--- src/rtl/shift_add_mult.sv ---
// shift_add_mult: sequential unsigned 16x16 shift-add multiplier around a 16-bit carry-lookahead adder.
// word_CLA is the two-level (4-bit group) lookahead adder the multiplier drives each cycle.
module word_CLA (
    input  logic [15:0] A,
    input  logic [15:0] B,
    input  logic        CIn,
    output logic [15:0] Sum,
    output logic        COut,
    output logic        Overflow
);
    logic [15:0] g, p, c;
    logic [3:0]  gg, pg;
    logic [4:0]  gc;
    assign g = A & B;
    assign p = A ^ B;
    genvar k;
    for (k = 0; k < 4; k++) begin : grp
        assign gg[k] = g[4*k+3] | (p[4*k+3] & g[4*k+2]) | (&p[4*k+3:4*k+2] & g[4*k+1])
                     | (&p[4*k+3:4*k+1] & g[4*k]);
        assign pg[k] = &p[4*k+3:4*k];
        assign c[4*k]   = gc[k];
        assign c[4*k+1] = g[4*k] | (p[4*k] & gc[k]);
        assign c[4*k+2] = g[4*k+1] | (p[4*k+1] & g[4*k]) | (&p[4*k+1:4*k] & gc[k]);
        assign c[4*k+3] = g[4*k+2] | (p[4*k+2] & g[4*k+1]) | (&p[4*k+2:4*k+1] & g[4*k])
                        | (&p[4*k+2:4*k] & gc[k]);
    end
    // Second lookahead level: group carries straight from group generate/propagate.
    assign gc[0] = CIn;
    assign gc[1] = gg[0] | (pg[0] & CIn);
    assign gc[2] = gg[1] | (pg[1] & gg[0]) | (&pg[1:0] & CIn);
    assign gc[3] = gg[2] | (pg[2] & gg[1]) | (&pg[2:1] & gg[0]) | (&pg[2:0] & CIn);
    assign gc[4] = gg[3] | (pg[3] & gg[2]) | (&pg[3:2] & gg[1]) | (&pg[3:1] & gg[0])
                 | (&pg[3:0] & CIn);
    assign Sum      = p ^ c;
    assign COut     = gc[4];
    assign Overflow = gc[4] ^ c[15];
endmodule

module shift_add_mult (
    input  logic        clk,
    input  logic        rst_n,
    input  logic        start,
    input  logic [15:0] A,
    input  logic [15:0] B,
    output logic        busy,
    output logic        done,
    output logic [31:0] product,
    output logic        ovfl
);
    typedef enum logic [1:0] {IDLE, RUN, DONE} state_t;
    state_t      state;
    logic [15:0] m, acc, q, sum;
    logic [4:0]  cnt;
    logic        cout, unused_ovf;
    logic [31:0] nxt;
    word_CLA u_cla (
        .A(acc),
        .B(q[0] ? m : 16'h0000),
        .CIn(1'b0),
        .Sum(sum),
        .COut(cout),
        .Overflow(unused_ovf)
    );
    // Carry-out lands in ACC[15] so no bit of the partial product is lost.
    assign nxt = {cout, sum, q[15:1]};
    always_ff @(posedge clk or negedge rst_n) begin
        if (!rst_n) begin
            state   <= IDLE;
            busy    <= 1'b0;
            done    <= 1'b0;
            product <= '0;
            ovfl    <= 1'b0;
            m       <= '0;
            acc     <= '0;
            q       <= '0;
            cnt     <= '0;
        end else begin
            case (state)
                IDLE: if (start) begin
                    m     <= A;
                    q     <= B;
                    acc   <= '0;
                    cnt   <= '0;
                    busy  <= 1'b1;
                    state <= RUN;
                end
                RUN: begin
                    {acc, q} <= nxt;
                    cnt      <= cnt + 5'd1;
                    if (cnt == 5'd15) begin
                        product <= nxt;
                        ovfl    <= |nxt[31:16];
                        done    <= 1'b1;
                        state   <= DONE;
                    end
                end
                default: begin
                    done  <= 1'b0;
                    busy  <= 1'b0;
                    state <= IDLE;
                end
            endcase
        end
    end
endmodule

--- config.mk ---
export PLATFORM = asap7
export DESIGN_NAME = shift_add_mult
export DESIGN_NICKNAME = d
export VERILOG_FILES = /design/src/rtl/shift_add_mult.sv
export SDC_FILE = /design/constraint.sdc
export NUM_CORES = 1
export LEC_CHECK = 0
export BUFFER_PORTS_ARGS = -buffer_cell BUFx2_ASAP7_75t_R
export CAP_MARGIN = 20
export CORE_ASPECT_RATIO = 1.1
export CORE_UTILIZATION = 59
export CORNER = TC
export CTS_CLUSTER_SIZE = 10
export DETAILED_ROUTE_END_ITERATION = 10
export PLACE_DENSITY = 0.9
export SLEW_MARGIN = 5
export SYNTH_ARGS = -nofsm -noshare
export SYNTH_HDL_FRONTEND = slang
export SYNTH_SLANG_ARGS = --single-unit
--- constraint.sdc ---
# times in ps, capacitances in fF
create_clock -name clk -period 730 [get_ports clk]
set_clock_uncertainty 10 [all_clocks]
set_input_delay 73 -clock clk [delete_from_list [all_inputs] [get_ports clk]]
set_output_delay 73 -clock clk [all_outputs]
set_load 2 [all_outputs]
==> key figures, run 1 <==
Route
  • Highest metal used: M5
  • Antenna viol nets, final: 0
  • DRC: 0
  • Routed wire length per instance: 1.831 um
  • DRT Pass-1 Iters: 4
  • Via density: 6.885
  • WL M3: 719 um
  • M4 wire length: 147 um
  • Via Count: 5129
  • DR iter-0 viols: 173
  • M2 WL: 435 um
  • Final WL: 1364 um

Worst setup path
  • Worst setup SP type: register
  • Worst Path Max Fanout: 29
  • Setup CP Type: register to register
  • Required time of the critical path: 780 ps
  • Critical Path AT: 667 ps
  • Reg2reg path depth: 12
  • CP endpoint kind: register

Synthesis
  • Mapped cell area: 75.32 um^2
  • Post-synth ARST share: 100.0%
  • Yosys reg bits: 90
  • Yosys cell types: 39
  • Synth area leader: DFFASRHQNx1
  • Most instantiated cells after synthesis: DFFASRHQNx1 (90), INVx1 (67), NAND2x1 (37)
  • Yosys top cell area share: 45.30%
  • Post-Syn Instances: 515
  • Most used flip-flop cell after synthesis: DFFASRHQNx1
  • Sequential-to-total area share from yosys stat: 45.30%
  • Syn_area_per_cell: 0.1463 um^2
  • Most frequent cell after synthesis: DFFASRHQNx1
  • Synth area leaders: DFFASRHQNx1 (45%), OA21x2 (4.7%), NAND2x1 (4.3%), AO21x1 (4.2%), INVx1 (3.9%)
  • Yosys warns: 1

CTS
  • Clock root cell: BUFx4
  • Setup Fix Bufs, Post-CTS: 0
  • Worst skew pair latency: 65 ps
  • Clock Sinks: 90
  • # H-tree levels: 3
  • Maximum clock path buffer count: 2
  • Post-CTS Resized: 0
  • CTS tree: built
  • Cts hold-fix bufs: 0
  • CTS clock-pin slew for the worst setup and hold paths: 27 ps
  • Inserted Clock Buffers: 9

Pwr
  • Int Pwr: 0.5486 mW
  • Pwr/cell area: 10670 nW/um^2
  • Sequential power share: 37.4%
  • Psw: 0.3666 mW
  • Sw Ratio: 40.05%
  • Lkg Pwr: 53.91 nW
  • Worst vdd ir: 0.005109 V
  • Combinational fraction of design power: 53.3%
  • Clock power frac: 9.3%

Global routing
  • Gr ovfl total: 0
  • First-pass GRT wire length: 2270 um
  • Largest net degree at the start of global routing: 54
  • Total Routing Usage GR: 9.655%
  • Vias in the first global route: 4945

Placement
  • RD Place Congestion: 0.6101
  • Port Buffer Count: 69
  • Post-DP HPWL: 992.9 um

Floorplan
  • Core ar.: 124.8 um^2
  • Rows: 43
  • Die H: 13.85 um
  • Initial Utilization: 60.37%
  • DIE WIDTH: 12.77 um
  • IO Pins: 70
  • Die area: 176.9 um^2

STA
  • Setup TNS: 0 ps
  • Minimum clock period: 616.6 ps
  • Hold Fails Final Rpt: 0
  • Period utilization: 84.47%
  • Worst-margin pin slew: 218.0 ps
  • Fmax: 1622 MHz
  • RSZ-0062 raised after global routing: no
  • Final-report max-slew violation count: 0
  • Rel. slew slack: 31.88%
  • Final setup vio count: 0

Cells and area
  • Ant diodes: 0
  • # fillers: 618
  • # nets final: 695
  • Share of cells above drive strength 1: 31.87%
  • Area grow syn2layout: 13.86%
  • Layout Utilization: 68.74%

Min path
  • Hold Path Class: primary input to async pin

Run
  • Max cap viols: 0

Run status
  • Status: completed
[cells by family (layout without fill, tap and decap cells)]
logic type	after synthesis	count (layout)	synth area share, %
AO/OA/AOI/OAI	154	154	23.25
adder cells (fa/ha/maj)	7	7	1.703
other	1	90	0.05807
flip-flops	90	90	45.30
buffers and inverters	101	156	8.014
XOR/XNOR	23	23	5.014
AND/OR/NAND/NOR	139	139	16.67
[worst max-delay path, stage by stage, from the launching register on]
cell and delay, ps:
DFFASRHQNx1 118, BUFx3 69, OR3x1 54, OA21x2 29, OR2x2 27, AO222x2 46
FAx1 28, XOR2x2 30, XNOR2x2 37, OR4x1 39, OR4x1 39, OR5x1 51
OA31x2 26
[per-layer routing]
layer | up-vias | GRT usage, %
M7 | - | 0
M1 | 1914 | -
M5 | 0 | 3.505
M2 | 2784 | 21.19
M6 | 0 | 0
M3 | 364 | 19.90
M4 | 67 | 2.820
[flip-flops by register name (all words and copies together) (netlist names)]
signal / cells
product: 32
ovfl: 1
done: 1
acc: 16
state: 2
q: 16
m: 16
busy: 1
cnt: 5
[final timing paths]
kind,slack (ps),endpoint,startpoint
setup / recovery,113,ovfl,q[0]
hold / removal,3,product[2],rst_n
setup reg to reg,113,ovfl,q[0]
hold reg to reg,49,done,done
max in group asynchronous,571,m[11],rst_n
min in group clk,15,m[8],A[8]
[cells in the final DEF (no fill, tap or decap), types with 16 or more instances in the layout]
| cell | count |
|---|---|
| NOR2x1 | 28 |
| TIEHIx1 | 90 |
| AO21x1 | 36 |
| DFFASRHQNx1 | 90 |
| OR2x2 | 16 |
| OR3x1 | 16 |
| AOI21x1 | 24 |
| OA211x2 | 19 |
| NAND2x1 | 37 |
| BUFx2 | 69 |
| INVx1 | 66 |
| OA21x2 | 35 |
| AND2x2 | 17 |
[power groups by stage]
stage | logic (mW) | registers (mW) | clock network [mW]
2_1_floorplan | 0.451 | 0.315 | 0
3_3_place_gp | 0.477 | 0.344 | 0
3_5_place_dp | 0.485 | 0.346 | 0
4_1_cts | 0.487 | 0.342 | 0.0858
5_1_grt | 0.511 | 0.348 | 0.0907
6_report | 0.488 | 0.342 | 0.0853
[stage by stage]
step	instance area, um^2	hold slack [ps]	instances	total power, mW	setup WS [ps]
2_1_floorplan	79.21	41.84	604	0.7665	200.2
3_3_place_gp	84.11	48.28	730	0.8203	135.7
3_5_place_dp	84.11	49.81	730	0.8314	124.2
4_1_cts	85.76	7.310	745	0.9147	119.7
5_1_grt	85.76	2.602	745	0.9498	104.0
6_report	85.76	2.568	745	0.9153	113.4
[final cells by class]
type	instances	area (um^2)	share of cell area, %
Multi-Input combinational cell	323	35.12	40.96
Timing Repair Buffer	74	5.482	6.392
Clock inverter	3	0.2770	0.3230
Inverter	67	2.945	3.434
Clock buffer	12	1.371	1.598
Tap cell	86	2.508	2.924
Tie cell	90	3.937	4.590
Sequential cell	90	34.12	39.78
No activity file was read; power rests on OpenSTA's default activity.
==> inputs of run 2 (changes only) <==
==> constraint.sdc (replaced) <==
# times in ps, capacitances in fF
create_clock -name clk -period 620 [get_ports clk]
set_clock_uncertainty 10 [all_clocks]
set_input_delay 62 -clock clk [delete_from_list [all_inputs] [get_ports clk]]
set_output_delay 62 -clock clk [all_outputs]
set_load 2 [all_outputs]
==> run 2 against run 1 <==
Compared with the run above:
- global-route usage barely moved
- first-iteration DRC count rose by 41%
- design area rose by 1.1%
- critical path depth did not move
- fmax rose by 6.9%
==> key figures, run 2 (synthesis results as in run 1) <==
Run status
  • Status: completed

STA
  • Setup TNS: 0 ps (unchanged)
  • Hold Fails Final Rpt: 0 (unchanged)
  • RSZ-0062 raised after global routing: no
  • Final-report max-slew violation count: 0 (unchanged)
  • WHS: 3.242 ps (+0.6739 ps)
  • Final setup vio count: 0 (unchanged)
  • Minimum clock period: 576.9 ps (-39.74 ps)
  • Fmax: 1734 MHz (+6.9%)
  • Period utilization: 93.04% (+8.6 points)
  • Setup slack after layout: 43.14 ps (-70.26 ps)
  • Worst-margin pin slew: 219.7 ps (+1.655 ps)
  • Rel. slew slack: 31.36% (-0.52 points)

CTS
  • Clock Sinks: 90 (unchanged)
  • Cts hold-fix bufs: 1 (+1)
  • Post-CTS Resized: 0 (unchanged)
  • CTS tree: built
  • Inserted Clock Buffers: 9 (unchanged)
  • CTS clock-pin slew for the worst setup and hold paths: 28 ps (about the same)
  • Worst skew pair latency: 66 ps (about the same)
  • Setup Fix Bufs, Post-CTS: 0 (unchanged)
  • Maximum clock path buffer count: 2 (unchanged)
  • Clock root cell: BUFx4
  • # H-tree levels: 3 (unchanged)

Route
  • Routed wire length per instance: 1.844 um (+0.69%)
  • DRT Pass-1 Iters: 4 (unchanged)
  • Final WL: 1390 um (+1.9%)
  • Via Count: 5203 (+1.4%)
  • DRC: 0 (unchanged)
  • Antenna viol nets, final: 0 (unchanged)
  • Via density: 6.901 (+0.23%)
  • DR iter-0 viols: 244 (+41%)

Worst setup path
  • CP top delay family: simple AND/OR/NAND/NOR gates
  • Crit path cell chain: BUFx6f > OR5x1 > AO33x2 > OA31x2 > AO222x2 > FAx1 > XOR2x2 > XNOR2x2 > OR4x1 > OR4x1 > OR5x1 > OA31x2
  • CP startpoint: q[0]
  • Required time of the critical path: 671 ps (-109 ps)
  • Worst Path Max Fanout: 41 (+41%)
  • Bufs and invs on worst path: 1 (unchanged)
  • Setup CP Type: register to register
  • Critical-path top delay cell: DFFASRHQNx1
  • FF-to-FF Start: q[0]
  • Worst stage delay on the critical path: 70 ps (-48 ps)
  • Critical Path AT: 628 ps (-39 ps)
  • Worst setup SP type: register
  • CP endpoint kind: register

Global routing
  • Vias in the first global route: 4920 (-0.51%)
  • Total Routing Usage GR: 9.696% (+0.042 points)
  • Largest net degree at the start of global routing: 51 (-5.6%)
  • Gr ovfl total: 0 (unchanged)
  • First-pass GRT wire length: 2282 um (+0.53%)

Min path
  • Hold Path Class: primary input to register
  • Worst Hold Launch: A[9]

Placement
  • Dpl cells: 731 (+0.14%)
  • RD Place Congestion: 0.5715 (-6.3%)
  • Dpl ws: 59.67 ps (-64.54 ps)
  • Post-DP HPWL: 990 um (-0.29%)
  • Port Buffer Count: 69 (unchanged)
  • Placed instance area: 84.26 um^2 (+0.17%)

Floorplan
  • Die H: 13.85 um (unchanged)
  • Die area: 176.9 um^2 (unchanged)
  • Initial Utilization: 60.37% (unchanged)
  • Core ar.: 124.8 um^2 (unchanged)
  • IO Pins: 70 (unchanged)
  • Rows: 43 (unchanged)
  • DIE WIDTH: 12.77 um (unchanged)

Cells and area
  • Register area: 34.12 um^2 (unchanged)
  • Final instance area: 86.72 um^2 (+1.1%)
  • Final std cells w/o fill: 754 (+1.2%)
  • # fillers: 610 (-1.3%)
  • Multi-input logic area: 35.12 um^2 (unchanged)
  • Area grow syn2layout: 15.14%
  • # nets final: 703 (+1.2%)
  • Largest register FFs: 32 (unchanged)
  • Most frequent cells in the layout: DFFASRHQNx1 (90), TIEHIx1 (90), BUFx2 (76)
  • Biggest register: product
  • Share of cells above drive strength 1: 32.78% (+0.92 points)
  • Layout Utilization: 69.51% (+0.77 points)
  • Ant diodes: 0 (unchanged)

Pwr
  • Power Total: 1.085 mW (+19%)
  • Pwr/cell area: 12510 nW/um^2 (+17%)
  • Lkg Pwr: 54.70 nW (+1.5%)
  • Worst vdd ir: 0.005774 V (+13%)

Run
  • Max cap viols: 0 (unchanged)
[run 2: cell types whose count changed in the layout (fill, tap and decap cells not counted), sizes merged]
| cell | before | now |
|---|---|---|
| BUF | 86 | 94 |
| CKINVDC | 0 | 1 |
[run 2: final timing paths]
check                              to  slack [ps]  cells past startpoint
setup / recovery                 ovfl          43                     12
hold / removal                   m[9]           3                      2
setup reg to reg                 ovfl          43                     12
hold reg to reg                  done          48                      1
max in group asynchronous       m[15]         464                      3
min in group asynchronous  product[1]           6                      2
[run 2: cell type report]
| cell class | count | area share (%) |
|---|---|---|
| Tap cell | 86 | 2.892 |
| Clock inverter | 4 | 0.7061 |
| Multi-Input combinational cell | 323 | 40.50 |
| Tie cell | 90 | 4.539 |
| Inverter | 67 | 3.396 |
| Sequential cell | 90 | 39.34 |
| Clock buffer | 12 | 1.547 |
| Timing Repair Buffer | 82 | 7.078 |
[run 2: where the power goes]
group	total (mW)	internal, mW	switching (mW)	leakage, nW
Clock	0.104	0.0426	0.0613	2.12
Sequential	0.397	0.299	0.0982	15.8
Combinational	0.584	0.307	0.277	36.8
Total	1.09	0.649	0.437	54.7
[run 2: metal layers]
layer,routed length (um),vias up,global-route usage [%]
M5,68,0,3.711
M7,0,-,0
M2,452,2819,21.51
M1,-,1932,-
M4,157,62,2.551
M3,712,390,19.85
M6,0,0,0
==> inputs of run 3 (changes only) <==
--- a/config.mk
+++ b/config.mk
@@ -10,8 +10,9 @@
 export CORE_ASPECT_RATIO = 1.1
 export CORE_UTILIZATION = 59
 export CORNER = TC
-export CTS_CLUSTER_SIZE = 10
 export DETAILED_ROUTE_END_ITERATION = 10
+export GPL_TIMING_DRIVEN = 0
+export HOLD_SLACK_MARGIN = 12.0
 export PLACE_DENSITY = 0.9
 export SLEW_MARGIN = 5
 export SYNTH_ARGS = -nofsm -noshare
==> run 3 against run 2 <==
Compared with the run above:
- non-clock buffer count up 42
- hold slack better by 15 ps
- total power up 3.2%
- setup slack better by 0.80 ps
- count of clock-buffer cells in the layout down 1
- sequential share of layout area down 1.8 points
- design area up 4.7%
- routed wire length up 7.4%
- core utilization up 3.2 points
- fmax up 0.14%
- via count up 6.3%
- largest cell class unchanged
- final cell count up 5.6%
==> key figures, run 3 (synthesis results as in run 1) <==
STA
  • RSZ-0062 raised after global routing: no
  • WHS: 18.38 ps (+15.14 ps)
  • Period utilization: 92.91% (-0.13 points)
  • Rel. slew slack: 65.32% (+34 points)
  • Final setup vio count: 0 (unchanged)
  • Minimum clock period: 576.1 ps (-0.7987 ps)
  • Hold Fails Final Rpt: 0 (unchanged)
  • Worst-margin pin slew: 111.0 ps (-108.7 ps)
  • Final-report max-slew violation count: 0 (unchanged)
  • Fmax: 1736 MHz (+0.14%)
  • Setup TNS: 0 ps (unchanged)

Global routing
  • Gr ovfl total: 0 (unchanged)
  • First-pass GRT wire length: 2465 um (+8.0%)
  • Vias in the first global route: 5187 (+5.4%)
  • Largest net degree at the start of global routing: 35 (-31%)
  • Total Routing Usage GR: 10.55% (+0.86 points)

Cells and area
  • Share of cells above drive strength 1: 36.62% (+3.8 points)
  • Ant diodes: 0 (unchanged)
  • Biggest register: product
  • Layout Utilization: 72.75% (+3.2 points)
  • Area grow syn2layout: 20.50%
  • Largest register FFs: 32 (unchanged)
  • Most frequent cells in the layout: BUFx2 (113), DFFASRHQNx1 (90), TIEHIx1 (90)
  • Most common cell after layout, fill and taps aside: BUFx2
  • # nets final: 745 (+6.0%)

Floorplan
  • Die H: 13.85 um (unchanged)
  • Die area: 176.9 um^2 (unchanged)
  • Core ar.: 124.8 um^2 (unchanged)
  • Initial Utilization: 60.37% (unchanged)
  • DIE WIDTH: 12.77 um (unchanged)
  • IO Pins: 70 (unchanged)
  • Rows: 43 (unchanged)

Placement
  • Post-DP HPWL: 1120 um (+13%)
  • Port Buffer Count: 69 (unchanged)
  • RD Place Congestion: 0.5781 (+1.2%)

CTS
  • Clock Sinks: 90 (unchanged)
  • Clock root cell: BUFx4
  • Worst skew pair latency: 66 ps (about the same)
  • Setup Fix Bufs, Post-CTS: 0 (unchanged)
  • Post-CTS Resized: 0 (unchanged)
  • CTS tree: built
  • Maximum clock path buffer count: 2 (unchanged)
  • Inserted Clock Buffers: 9 (unchanged)
  • CTS clock-pin slew for the worst setup and hold paths: 30 ps (+2 ps)
  • Cts hold-fix bufs: 19 (+18)
  • # H-tree levels: 3 (unchanged)

Pwr
  • Lkg Pwr: 60.21 nW (+10%)
  • Worst vdd ir: 0.006634 V (+15%)
  • Pwr/cell area: 12350 nW/um^2 (-1.3%)

Route
  • DR iter-0 viols: 121 (-50%)
  • Via Count: 5531 (+6.3%)
  • Via density: 6.948 (+0.70%)
  • Final WL: 1493 um (+7.4%)
  • Routed wire length per instance: 1.876 um (+1.7%)
  • Antenna viol nets, final: 0 (unchanged)
  • DRT Pass-1 Iters: 4 (unchanged)
  • DRC: 0 (unchanged)

Worst setup path
  • Critical Path AT: 628 ps (about the same)
  • Crit path cell chain: BUFx12f > BUFx12f > BUFx3 > BUFx2 > BUFx2 > OR2x2 > OA21x2 > FAx1 > XOR2x2 > XNOR2x2 > OR5x1 > OR4x1 > OR5x1 > OA31x2
  • Worst stage delay on the critical path: 70 ps (about the same)
  • Required time of the critical path: 672 ps (about the same)
  • Worst Path Max Fanout: 10 (-76%)
  • Worst setup SP type: register
  • CP endpoint kind: register
  • Setup CP Type: register to register
  • Critical-path top delay cell: DFFASRHQNx1

Run
  • Max cap viols: 0 (unchanged)

Run status
  • Status: completed

Min path
  • Hold Path Class: primary input to register
-- run 3: changes by cell type in the layout (fill, tap and decap cells not counted), sizes merged --
| cell | change |
|---|---|
| BUF | +41 |
| INV | +1 |
-- run 3: final timing paths --
check / to / from / depth (start not counted) / slack [ps]
worst max-delay path: ovfl / q[0] / 14 / 44
worst min-delay path: m[8] / A[8] / 3 / 18
worst max register to register: ovfl / q[0] / 14 / 44
worst min register to register: done / done / 1 / 50
max in group asynchronous: m[15] / rst_n / 5 / 517
min in group asynchronous: q[2] / rst_n / 4 / 25
-- run 3: critical path: cells and delay by family, from the launching register on --
kind,cells,cell delay [ps]
AOI/OAI and AO/OA,2,51
xor gates and xnor gates,2,78
adders and majority gates,1,19
buffers and inverters,5,162
DFF,1,70
and+or+nand+nor,4,175
-- run 3: cell type report --
class | count | area, um^2
Fill cell | 602 | 34.00
Timing Repair Buffer | 90 | 7.071
Tie cell | 90 | 3.937
Clock inverter | 5 | 0.7727
Multi-Input combinational cell | 323 | 35.12
Sequential cell | 90 | 34.12
Clock buffer | 11 | 1.196
Inverter | 67 | 2.931
Tap cell | 86 | 2.508
Buffer | 34 | 3.106
-- run 3: routing by layer --
| layer | vias up | wire length [um] | GRT usage, % |
|---|---|---|---|
| M6 | 0 | 0 | 0 |
| M7 | - | 0 | 0 |
| M3 | 471 | 778 | 21.96 |
| M1 | 2016 | - | - |
| M2 | 2975 | 464 | 23.89 |
| M4 | 69 | 184 | 2.328 |
| M5 | 0 | 65 | 3.551 |
-- run 3: report_power, final --
| group | switching (mW) | leakage [nW] | internal, mW |
|---|---|---|---|
| clock network | 0.0648 | 2.16 | 0.0402 |
| registers | 0.0789 | 15.8 | 0.299 |
| logic | 0.307 | 42.3 | 0.331 |
| total | 0.451 | 60.2 | 0.670 |
-- run 3: through the flow --
stage / setup slack, ps / power [mW] / instance area [um^2] / instances
3_5_place_dp: 52.50 / 1.012 / 87.41 / 761
2_1_floorplan: 90.21 / 0.9025 / 79.21 / 604
3_3_place_gp: 57.03 / 0.9977 / 86.75 / 759
5_1_grt: 27.08 / 1.159 / 90.76 / 796
4_1_cts: 48.51 / 1.118 / 90.76 / 796
6_report: 43.94 / 1.120 / 90.76 / 796
